<file path="src/rtl/alu_issue.sv">
// Purpose : command FIFO feeding an external registered ALU. Results come back
//           as tagged, in-order responses.
// Latency : a legal op accepted into an empty idle block gives rsp_valid 3 edges
//           after the accept edge. An illegal op gives rsp_valid 1 edge after it.
// Backpr. : cmd_ready drops only when the FIFO is full. A response is held stable
//           until rsp_ready. The next command is dispatched on that same edge.
//
// Ports   : clk/rst_n (async active-low reset)
//           cmd_*     command in: valid/ready, op, a, b, tag
//           alu_*     registered ALU drive (instruction, a, b); alu_l1r is the result
//           rsp_*     response out: valid/ready, data, tag, err
//           busy      FIFO not empty or FSM not idle
// Config  : define ALU_ISSUE_MUL_EN to make opcode 1 (Mul) legal.
//           Without it, Mul returns an error response.
module alu_issue #(
    parameter int DEPTH = 4,
    parameter int TAG_W = 4
) (
    input  logic             clk,
    input  logic             rst_n,
    input  logic             cmd_valid,
    output logic             cmd_ready,
    input  logic [4:0]       cmd_op,
    input  logic [63:0]      cmd_a,
    input  logic [63:0]      cmd_b,
    input  logic [TAG_W-1:0] cmd_tag,
    output logic [4:0]       alu_instruction,
    output logic [63:0]      alu_a,
    output logic [63:0]      alu_b,
    input  logic [63:0]      alu_l1r,
    output logic             rsp_valid,
    input  logic             rsp_ready,
    output logic [63:0]      rsp_data,
    output logic [TAG_W-1:0] rsp_tag,
    output logic             rsp_err,
    output logic             busy
);

    localparam int               PTR_W    = $clog2(DEPTH);
    localparam logic [PTR_W:0]   FULL_CNT = (PTR_W + 1)'(DEPTH);
    localparam logic [4:0]       ALU_NOP  = 5'd31;

    typedef struct packed {
        logic [4:0]       op;
        logic [63:0]      a;
        logic [63:0]      b;
        logic [TAG_W-1:0] tag;
    } cmd_t;

    typedef enum logic [1:0] {
        IDLE    = 2'd0,
        ISSUE   = 2'd1,
        CAPTURE = 2'd2,
        RESP    = 2'd3
    } state_t;

    // Opcodes the ALU may be driven with; everything else becomes an error response.
    function automatic logic op_legal(input logic [4:0] op);
        logic ok;
        case (op)
            5'd0, 5'd2, 5'd3, 5'd4: ok = 1'b1;
`ifdef ALU_ISSUE_MUL_EN
            5'd1:                   ok = 1'b1;
`else
            5'd1:                   ok = 1'b0;
`endif
            default:                ok = 1'b0;
        endcase
        return ok;
    endfunction

    // ---------------------------------------------------------------- FIFO
    cmd_t             mem_q [DEPTH];
    logic [PTR_W-1:0] wr_ptr_q, rd_ptr_q;
    logic [PTR_W:0]   count_q, count_d;
    cmd_t             head;
    logic             push, pop;

    state_t           state_q;

    assign head      = mem_q[rd_ptr_q];
    assign cmd_ready = (count_q != FULL_CNT);
    assign push      = cmd_valid && cmd_ready;
    // The FSM takes the head when idle, or on the edge its response is accepted.
    assign pop       = (count_q != '0) &&
                       ((state_q == IDLE) || ((state_q == RESP) && rsp_ready));

    always_comb begin
        count_d = count_q;
        case ({push, pop})
            2'b10:   count_d = count_q + 1'b1;
            2'b01:   count_d = count_q - 1'b1;
            default: count_d = count_q;
        endcase
    end

    // Storage needs no reset: count_q alone decides which entries are live.
    always_ff @(posedge clk) begin
        if (push) begin
            mem_q[wr_ptr_q] <= '{op: cmd_op, a: cmd_a, b: cmd_b, tag: cmd_tag};
        end
    end

    always_ff @(posedge clk or negedge rst_n) begin
        if (!rst_n) begin
            wr_ptr_q <= '0;
            rd_ptr_q <= '0;
            count_q  <= '0;
        end else begin
            if (push) wr_ptr_q <= wr_ptr_q + 1'b1;
            if (pop)  rd_ptr_q <= rd_ptr_q + 1'b1;
            count_q <= count_d;
        end
    end

    // ---------------------------------------------------------------- FSM
    logic [4:0]       alu_op_q;
    logic [63:0]      alu_a_q, alu_b_q;
    logic             rsp_valid_q, rsp_err_q;
    logic [63:0]      rsp_data_q;
    logic [TAG_W-1:0] rsp_tag_q;

    always_ff @(posedge clk or negedge rst_n) begin
        if (!rst_n) begin
            state_q     <= IDLE;
            alu_op_q    <= ALU_NOP;
            alu_a_q     <= '0;
            alu_b_q     <= '0;
            rsp_valid_q <= 1'b0;
            rsp_data_q  <= '0;
            rsp_tag_q   <= '0;
            rsp_err_q   <= 1'b0;
        end else begin
            // The ALU bus carries a real operation only during ISSUE.
            alu_op_q <= ALU_NOP;
            alu_a_q  <= '0;
            alu_b_q  <= '0;
            case (state_q)
                IDLE, RESP: begin
                    if (pop) begin
                        rsp_tag_q <= head.tag;
                        if (op_legal(head.op)) begin
                            alu_op_q    <= head.op;
                            alu_a_q     <= head.a;
                            alu_b_q     <= head.b;
                            rsp_valid_q <= 1'b0;
                            state_q     <= ISSUE;
                        end else begin
                            rsp_data_q  <= '0;
                            rsp_err_q   <= 1'b1;
                            rsp_valid_q <= 1'b1;
                            state_q     <= RESP;
                        end
                    end else if ((state_q == IDLE) || rsp_ready) begin
                        rsp_valid_q <= 1'b0;
                        state_q     <= IDLE;
                    end
                end
                ISSUE: begin
                    state_q <= CAPTURE;
                end
                CAPTURE: begin
                    rsp_data_q  <= alu_l1r;
                    rsp_err_q   <= 1'b0;
                    rsp_valid_q <= 1'b1;
                    state_q     <= RESP;
                end
                default: begin
                    state_q <= IDLE;
                end
            endcase
        end
    end

    assign alu_instruction = alu_op_q;
    assign alu_a           = alu_a_q;
    assign alu_b           = alu_b_q;
    assign rsp_valid       = rsp_valid_q;
    assign rsp_data        = rsp_data_q;
    assign rsp_tag         = rsp_tag_q;
    assign rsp_err         = rsp_err_q;
    assign busy            = (count_q != '0) || (state_q != IDLE);

endmodule

</file>
<file path="config.mk">
export PLATFORM = ihp-sg13g2
export DESIGN_NAME = alu_issue
export DESIGN_NICKNAME = d
export VERILOG_FILES = /design/src/rtl/alu_issue.sv
export SDC_FILE = /design/constraint.sdc
export NUM_CORES = 1
export LEC_CHECK = 0
export ABC_AREA = 1
export BUFFER_PORTS_ARGS = -buffer_cell sg13g2_buf_2
export CORE_UTILIZATION = 57
export DETAILED_ROUTE_END_ITERATION = 8
export PLACE_DENSITY_LB_ADDON = 0.1
export SYNTH_ARGS = -nofsm -noshare
export SYNTH_HDL_FRONTEND = slang
export SYNTH_SLANG_ARGS = --single-unit
export TNS_END_PERCENT = 5
</file>
<file path="constraint.sdc">
create_clock -name clk -period 2 [get_ports clk]
set_clock_uncertainty 0.2 [all_clocks]
set_input_delay 0.1 -clock clk [delete_from_list [all_inputs] [get_ports clk]]
set_output_delay 0.1 -clock clk [all_outputs]
set_load 0.005 [all_outputs]
</file>
==> Word-level counts from Yosys, hierarchy flattened <==
Memory sizes are Yosys's and may differ from the RTL's.
Cells that the tools add are included.
{ "classes": {"add_sub_neg": 4, "eq_ne": 12, "n_mux": 29, "n_reduce_logical": 17} }
{ "op_table": {"columns": ["op", "n"], "rows": [
  ["$mux 64", 8],
  ["$pmux 64 s2", 1],
  ["$mux 5", 3],
  ["$eq 5x2->1 const B", 2],
  ["$mux 1", 10],
  ["$eq 2x2->1 const B", 3],
  ["$mux 2", 3],
  ["$ne 3x3->1 const B", 2],
  ["$pmux 2 s3", 1],
  ["$pmux 3 s2", 1],
  ["$reduce_bool 2->1", 3],
  ["$eq 5x3->1 const B", 1],
  ["$logic_not 5->1", 1],
  ["$add 2x1->2 const B", 2],
  ["$eq 2x1->1 const B", 2],
  ["$ne 2x2->1 const B", 2],
  ["$pmux 1 s2", 2],
  ["$reduce_and 2->1", 2],
  ["$reduce_or 4->1", 1],
  ["$add 3x1->3 const B", 1],
  ["$logic_and 1x1->1", 3],
  ["$logic_or 1x1->1", 3],
  ["$reduce_and 3->1", 1],
  ["$reduce_bool 3->1", 1],
  ["other kinds (3)", 3]
]} }
{ "word_totals": {"reg_bits": 212, "mem_count": 1, "output_inout_bits": 205, "input_bits": 205, "word_cells": 74, "mem_bits_rw": 548} }
{ "mem_list": {"columns": ["memory", "words", "width", "read_ports", "rd_clocked_by_memory_dff", "write_ports", "line", "text"], "rows": [
  ["mem_q", 4, 137, 1, 0, 1, "73", "cmd_t mem_q [DEPTH];"]
]} }

==> Longest topological paths before layout <==
Gate-level depths: netlist of the first run.
{ "depth": {"depth_word": 9, "depth_mapped": 15, "ltp_nobuf": 11} }

==> Least setup slack after synthesis of the first run <==
Ideal clock, no wire load.
{ "synth_timing": {"path_type": "register to register", "startpoint": "reg rd_ptr_q[0]", "endpoint": "reg alu_a_q[0], in the netlist alu_a[0]", "required_ns": 1.679, "setup_ns": 0.121, "period_less_slack_ns": 1.418, "path_buffers": 5, "arrival_time_ns": 1.097, "path_slack_ns": 0.582, "path_stages_with_launch": 14, "path_cell_list": "dfrbpq_1 buf_16 nand2_2 buf_8 nor2b_2 nor2_2 nand2_2 nand2_2 nand2_2 nand3_1 buf_4 buf_16 buf_16 a21oi_2"} }
{ "synth_via": {"elab_chain_len": 9, "elab_cells_between_ends": 12, "cone_classes": "eq/ne: 3; mux: 6; reduce/logical: 2; memory: 1"} }
{ "synth_lines": {"columns": ["element", "line", "text"], "rows": [
  ["start, declared", "74", "logic [PTR_W-1:0] wr_ptr_q, rd_ptr_q;"],
  ["start signal, assigned", "111", "if (pop) rd_ptr_q <= rd_ptr_q + 1'b1;"],
  ["$mem_v2 4x137 (*)", null, null],
  ["$eq 5x2->1, or another cell as far along", "60", "case (op)"],
  ["$reduce_or 4->1", "60", null],
  ["$mux 1", "60", null],
  ["$mux 1", "140", "if (pop) begin"],
  ["$mux 1", "138", "case (state_q)"],
  ["$mux 64 (*)", "142", "if (op_legal(head.op)) begin"],
  ["$mux 64 (*)", "140", null],
  ["$mux 64 (*)", "138", null],
  ["end signal, assigned", "144", "alu_a_q <= head.a;"],
  ["end, declared", "118", "logic [63:0] alu_a_q, alu_b_q;"]
]} }
Mark *: on every way between the ends. The rest lies on a longest branch, timed or not. The select of a mux whose other input is x is not followed.
A chain may end at the register's enable or synchronous reset.

==> Worst setup path after layout of the first run <==
{ "layout_timing": {"startpoint": "reg count_q[0]", "endpoint": "mem mem_q[2][9] (netlist name)"} }
{ "layout_via": {"elab_chain_len": 4} }
{ "layout_lines": {"columns": ["element", "line", "text"], "rows": [
  ["start, declared", "75", "logic [PTR_W:0] count_q, count_d;"],
  ["start signal, assigned", "112", "count_q <= count_d;"],
  ["$ne 3x3->1", "82", "assign cmd_ready = (count_q != FULL_CNT);"],
  ["$logic_and 1x1->1", "83", "assign push = cmd_valid && cmd_ready;"],
  ["$mux 1", "99", "if (push) begin"],
  ["$mux 1 (implied by the code)", "100", "mem_q[wr_ptr_q] <= '{op: cmd_op, a: cmd_a, b: cmd_b, tag: cmd_tag};"],
  ["end, declared", "73", null]
]} }
No other way between the ends.

==> results.py, run 1 <==
metrics = {
    "yosys": {
        "yosys_most_used_dff": "sg13g2_dfrbpq_1",
        "synth_top_area_frac": 0.641,
        "synthTopCellsByCount": "759 x sg13g2_dfrbpq_1, 692 x sg13g2_nand2_1, 557 x sg13g2_o21ai_1, 256 x sg13g2_a22oi_1, 154 x sg13g2_inv_1",
        "yosys_warnings": 1,
        "post-synth-top-count-cell": "sg13g2_dfrbpq_1",
        "synth-seq-area-share": 0.641,
        "syn-mean-instance-area_um2": 19.8,
        "yosysTopAreaCell": "sg13g2_dfrbpq_1",
        "synth.lib_cells_used.distinct": 29,
        "synth-seq-cells": 759,
        "synthTopCellsByArea": "sg13g2_dfrbpq_1 64%, sg13g2_o21ai_1 8.7%, sg13g2_nand2_1 8.7%",
        "post_synth_inst_count": 2926,
        "synth_area_mm2": 0.0580,
    },
    "routing": {
        "antenna_violating_nets_left": 0,
        "drc_violations_left": 0,
        "via_count": 25461,
        "drt_iter0_markers": 1456,
        "detail_route.wirelength.metal2_um": 62800,
        "detailroute.wirelength.metal4_um": 3090,
        "vias_per_cell": 5.79,
        "wire_per_inst_um": 28.1,
        "detail_route.first_pass.iterations": 5,
        "dr_wl_metal3_um": 57400,
        "wl_um": 123000,
    },
    "grt": {
        "globalRoutemetal3Util": 0.209,
        "initial_antenna_violation_count": 0,
        "gr-usage-metal4": 0.00108,
        "grt.overflow.total": 0,
        "grt_first_pass_wirelength_um": 188000,
        "globalRouteTotalUtil": 0.125,
        "first_global_vias": 26239,
        "use_metal2": 0.299,
        "global_route.peak_usage_layer": "Metal2",
        "grt_max_degree": 17,
    },
    "worst_setup_path": {
        "worstSetupStartpointType": "flop",
        "critPathCapture": "mem_q[2][9]$_DFFE_PP_",
        "setup.worst_path.end_class": "flop",
        "reg2reg_from": "count_q[0]$_DFFE_PN0P_",
        "cp_slowest_cell": "sg13g2_dfrbpq_1",
        "crit_path_start": "count_q[0]$_DFFE_PN0P_",
        "path_class": "reg2reg",
        "timing.critical_path.slowest_cell_delay_ps": 210,
        "worst_r2r_endpoint": "mem_q[2][9]$_DFFE_PP_",
        "cp_data_arrival_time_ps": 1830,
        "timing.reg2reg.worst_path_depth": 11,
        "critical_path.max_fanout": 8,
        "worst_ep_required_time_ps": 2020,
        "worst-r2r-setup-slack_ps": 190,
        "crit_path_cell_trace": "nor2_2, nand2_2, nand2_2, inv_2, nand3_1, buf_2, buf_4, buf_2, buf_1, buf_1, o21ai_1",
    },
    "placed_design": {
        "port-buffer-count": 409,
        "preCtsSetupSlack_ps": 158,
        "gp_routability_congestion": 0.589,
        "hpwlAfterDp_um": 90100,
    },
    "cts": {
        "clkSinkCount": 759,
        "cts_tree": "done",
        "clk-insertion-delay-late_ps": 340,
        "cts.htree.levels": 4,
        "cts_max_path_buffers": 3,
        "cts.reportedPaths.clkPinSlew_ps": 20,
        "cts_root_buf": "sg13g2_buf_16",
        "tritoncts.num_buffers": 112,
    },
    "floorplanning": {
        "initial_core_utilization": 0.573,
        "nWellTaps": 0,
        "total_core_area_mm2": 0.101,
        "fp-row-count": 84,
        "die-area_mm2": 0.125,
        "dieWidth_um": 354,
        "die_boundary_height_um": 354,
        "number_of_primary_i_o_pins": 410,
    },
    "power": {
        "power.share.switching": 0.252,
        "vdd_drop_max_v": 0.0325,
        "seqPwrFrac": 0.560,
        "cell_internal_power_mw": 42.0,
        "leakage_nw": 2300,
        "power-per-cell-area_mw_per_mm2": 765,
        "comb_power_share": 0.217,
        "clock_share_of_power": 0.223,
        "total_switching_power_mw": 14.2,
    },
    "sta": {
        "slew_viol_final": 0,
        "timing.max_slew.rel_slack": 0.890,
        "actual_transition_at_the_worst_max_transition_pin_ps": 276,
        "final_min_period_over_clock_period": 0.905,
        "report.final.setup_viol": 0,
        "setup_slack_of_the_critical_path_after_layout_ps": 189,
        "fmax_mhz": 552,
        "min_period_ps": 1810,
        "drv_fanout": 1,
        "setup_tns_ps": 0,
        "grt_setup_unrepaired": "false",
        "report.final.hold_viol_count": 0,
    },
    "run_status": {
        "outcome": "finished, violations left",
        "failed_checks": "fanout limit",
    },
    "final_layout": {
        "fillCellCount": 4306,
        "antenna-diode-count": 0,
        "drive_gt1_frac": 0.158,
        "syn2layout_area_growth_pct": 26.7,
        "fin_nets": 4604,
    },
    "min_path": {
        "timing.hold.worst.class": "reg2reg",
    },
    "job": {
        "max_cap_viol_count": 0,
    },
}
-- state kept, by name, indices dropped and copies added, names as in the netlist --
signal and cells:
mem_q 548, alu_a 64, alu_b 64, rsp_data 64
alu_instruction 4, rsp_tag 4, count_q 3, rd_ptr_q 2
state_q 2, wr_ptr_q 2, rsp_err 1, rsp_valid 1
-- worst min-delay path by stage --
stage | startpoint | end | slack (ps) | depth (start not counted)
after floorplan | rst_n | alu_a[0]$_DFF_PN0_ | -3 | 0
after global placement | alu_l1r[18] | rsp_data[18]$_DFFE_PN0P_ | 70 | 3
after detailed placement | alu_l1r[62] | rsp_data[62]$_DFFE_PN0P_ | 70 | 3
after CTS | alu_l1r[20] | rsp_data[20]$_DFFE_PN0P_ | 20 | 4
after global routing | alu_l1r[20] | rsp_data[20]$_DFFE_PN0P_ | 50 | 4
final | mem_q[2][62]$_DFFE_PP_ | mem_q[2][62]$_DFFE_PP_ | 90 | 2
-- power by group through the flow --
stage / Combinational (mW) / Clock, mW / Sequential (mW)
floorplan: 9.13 / 0 / 30.8
finish: 12.2 / 12.5 / 31.5
global placement: 11.2 / 0 / 31.4
global route: 13.5 / 13.1 / 31.9
CTS: 12.0 / 12.6 / 31.4
detailed placement: 11.6 / 0 / 31.6
-- cell usage in the layout, fill, tap and decap left out, drive strengths merged --
cell	synthesis	routed
nor3	11	11
xor2	1	1
xnor2	3	3
inv	160	161
nand4	2	2
tiehi	1	548
buf	225	946
dfrbpq	759	759
mux2	4	4
dlygate4sd3	0	204
nor2b	2	2
nand3	74	74
nand2b	5	5
nand2	704	704
a21oi	132	132
nor2	27	27
o21ai	557	557
a22oi	256	256
nand3b	3	3
-- per-layer routing --
layer	up-vias	share of wire
Metal1	12958	-
Metal2	11857	0.51
Metal3	618	0.46
Metal4	28	0.025
Metal5	-	0.0014
-- final cells by class --
class                           instances  area [um2]  area share
Clock inverter                          1        5.44   0.0000741
Tie cell                              548        3980      0.0541
Timing Repair Buffer                 1037       10400       0.141
Sequential cell                       759       37200       0.506
Multi-Input combinational cell       1781       15900       0.216
Clock buffer                          113        5130      0.0698
Inverter                              160         900      0.0122
-- what timing repair did --
item / CTS / global route
hold endpoints to repair: 622 / 0
endpoints found under the setup margin: 0 / 4
hold buffers: 204 / 0
gates resized for setup: 0 / 4
setup buffers: 0 / 0
-- stage by stage --
stage / hold WS [ps] / instance area (um2) / total power [mW] / instances / utilization
after global routing: 51.9 / 73500 / 58.5 / 4399 / 0.726
after detailed placement: 72.9 / 65000 / 43.2 / 4081 / 0.642
after CTS: 24.9 / 73500 / 56.0 / 4399 / 0.726
final: 87.9 / 73500 / 56.2 / 4399 / 0.726
after floorplan: -2.99 / 62000 / 40.0 / 3473 / -
after global placement: 70.1 / 65000 / 42.6 / 4079 / 0.642
-- kinds of logic after synthesis --
logic type / synth area share
compound gates: 0.163
simple gates: 0.108
flops: 0.641
buf+inv: 0.0849
xor+xnor: 0.00100
mux: 0.00125
other cells: 0.000125
-- critical path: cells and delay by family, from the launching register on --
kind | cells | cell delay [ps]
simple gates | 4 | 430
compound gates | 1 | 60
flops | 1 | 210
buf+inv | 6 | 780
Power figures use the tool's default switching activity.
==> inputs of run 2 (changes only) <==
--- a/config.mk
+++ b/config.mk
@@ -7,7 +7,8 @@
 export LEC_CHECK = 0
 export ABC_AREA = 1
 export BUFFER_PORTS_ARGS = -buffer_cell sg13g2_buf_2
-export CORE_UTILIZATION = 57
+export CORE_UTILIZATION = 58
+export CTS_BUF_LIST = sg13g2_buf_8
 export DETAILED_ROUTE_END_ITERATION = 8
 export PLACE_DENSITY_LB_ADDON = 0.1
 export SYNTH_ARGS = -nofsm -noshare
==> results.py, run 2 (synthesized netlist as in run 1, its figures left out) <==
metrics = {
    "worst_setup_path": {
        "worstSetupStartpointType": "flop",
        "setup.worst_path.end_class": "flop",
        "worst-path-buf-inv": 5,
        "path_class": "reg2reg",
        "worst_ep_required_time_ps": 2060,
        "timing.critical_path.slowest_cell_delay_ps": 230,
        "cp_data_arrival_time_ps": 1940,
        "path_delay_family": "buffers and inverters",
        "crit_path_cell_trace": "nor2_2, nand2_2, nand2_2, inv_2, nand3_1, buf_1, buf_2, buf_1, buf_1, nand2_1, o21ai_1",
        "critical_path.max_fanout": 8,
        "path_common_cell": "sg13g2_buf_1",
        "cp_slowest_cell": "sg13g2_buf_1",
    },
    "placed_design": {
        "gp_routability_congestion": 0.527,
        "placement.cell_area_mm2": 0.0651,
        "port-buffer-count": 409,
        "hpwlAfterDp_um": 90200,
        "preCtsSetupSlack_ps": 148,
    },
    "cts": {
        "cts_tree": "done",
        "cts_max_path_buffers": 3,
        "clkSinkCount": 759,
        "tritoncts.num_buffers": 112,
        "cts_root_buf": "sg13g2_buf_8",
        "cts.reportedPaths.clkPinSlew_ps": 30,
        "clk-insertion-delay-late_ps": 400,
        "cts.htree.levels": 4,
    },
    "sta": {
        "timing.max_slew.rel_slack": 0.870,
        "slew_viol_final": 0,
        "report.final.setup_viol": 0,
        "final_min_period_over_clock_period": 0.937,
        "min_period_ps": 1870,
        "fmax_mhz": 534,
        "drv_fanout": 1,
        "setup_tns_ps": 0,
        "actual_transition_at_the_worst_max_transition_pin_ps": 327,
        "grt_setup_unrepaired": "false",
        "report.final.hold_viol_count": 0,
        "setup_slack_of_the_critical_path_after_layout_ps": 127,
    },
    "routing": {
        "antenna_violating_nets_left": 0,
        "drt_iter0_markers": 1478,
        "drc_violations_left": 0,
        "wl_um": 122000,
        "detail_route.first_pass.iterations": 5,
        "vias_per_cell": 5.73,
        "detail_route.wirelength.metal2_um": 60600,
        "detailroute.wirelength.metal4_um": 2870,
        "via_count": 25227,
        "wire_per_inst_um": 27.7,
        "dr_wl_metal3_um": 58500,
    },
    "floorplanning": {
        "initial_core_utilization": 0.585,
        "nWellTaps": 0,
        "dieWidth_um": 351,
        "die_boundary_height_um": 351,
        "die-area_mm2": 0.123,
        "fp-row-count": 83,
        "total_core_area_mm2": 0.0991,
        "number_of_primary_i_o_pins": 410,
    },
    "final_layout": {
        "syn2layout_area_growth_pct": 22.7,
        "fin_nets": 4604,
        "fin_area_mm2": 0.0712,
        "drive_gt1_frac": 0.162,
        "most_frequent_standard_cell_in_the_layout_excluding_fill_and_tap_cells": "sg13g2_dfrbpq_1",
        "layout_common_cells": "758 x sg13g2_dfrbpq_1, 692 x sg13g2_nand2_1, 557 x sg13g2_o21ai_1",
        "antenna-diode-count": 0,
        "finish.utilization": 0.718,
        "max_flop_register": "mem_q",
        "largest_register_ff_count": 548,
    },
    "power": {
        "vdd_drop_max_v": 0.0137,
        "power-per-cell-area_mw_per_mm2": 724,
        "leakage_nw": 2240,
    },
    "min_path": {
        "timing.hold.worst.class": "in2reg",
    },
    "run_status": {
        "outcome": "finished, violations left",
        "failed_checks": "fanout limit",
    },
    "job": {
        "max_cap_viol_count": 0,
    },
    "grt": {
        "initial_antenna_violation_count": 0,
        "globalRouteTotalUtil": 0.125,
        "grt_first_pass_wirelength_um": 184000,
        "grt.overflow.total": 0,
        "first_global_vias": 26084,
        "grt_max_degree": 17,
    },
}
==> run 2: what timing repair did <==
| item | 4_1_cts | 5_1_grt |
|---|---|---|
| gates resized for setup | 0 | 2 |
| endpoints found under the hold margin | 627 | 1 |
| setup buffers | 0 | 0 |
| hold buffers | 207 | 1 |
| endpoints found under the setup margin | 0 | 7 |
==> run 2: per-stage QoR <==
step / hold slack, ps / cells / total power, mW
after detailed placement: 71.3 / 4077 / 43.3
after CTS: 3.91 / 4398 / 51.3
final: 56.1 / 4399 / 51.5
after global placement: 70.7 / 4076 / 42.7
after global routing: 6.03 / 4399 / 53.8
after floorplan: -2.99 / 3473 / 40.0
==> run 2: final cells by class <==
cell class,count,area (um2)
Clock inverter,1,5.44
Clock buffer,113,2670
Fill cell,4339,27900
Inverter,160,900
Multi-Input combinational cell,1781,15900
Sequential cell,759,37200
Timing Repair Buffer,1037,10500
Tie cell,548,3980
==> run 2: final timing paths <==
path                                        start                        to  slack, ps  cells past startpoint
max                        count_q[0]$_DFFE_PN0P_    mem_q[3][32]$_DFFE_PP_        130                     11
min                                   alu_l1r[19]  rsp_data[19]$_DFFE_PN0P_         60                      4
max reg2reg                count_q[0]$_DFFE_PN0P_    mem_q[3][32]$_DFFE_PP_        130                     11
min reg2reg                mem_q[2][45]$_DFFE_PP_    mem_q[2][45]$_DFFE_PP_         90                      2
max in group asynchronous                   rst_n   rsp_data[9]$_DFFE_PN0P_        670                      5
min in group asynchronous                   rst_n       alu_a[42]$_DFF_PN0_        240                      2
==> run 2: worst min-delay path: cells and delay by family <==
family,cells,cell delay (ps)
buffers and inverters,2,440
AND/OR/NAND/NOR,2,80
==> run 2: metal layers <==
layer   share of wire  vias to the layer above  global-route usage
Metal4          0.023                        8            0.000750
Metal1              -                    12962                   -
Metal5        0.00048                        -                   0
Metal3           0.48                      578               0.216
Metal2           0.50                    11679               0.289
==> run 2: report_power, final <==
part           switching (mW)  total [mW]  internal [mW]
clock                    3.64        7.80           4.16
combinational            7.59        12.2           4.61
sequential               2.22        31.5           29.3
total                    13.4        51.5           38.0
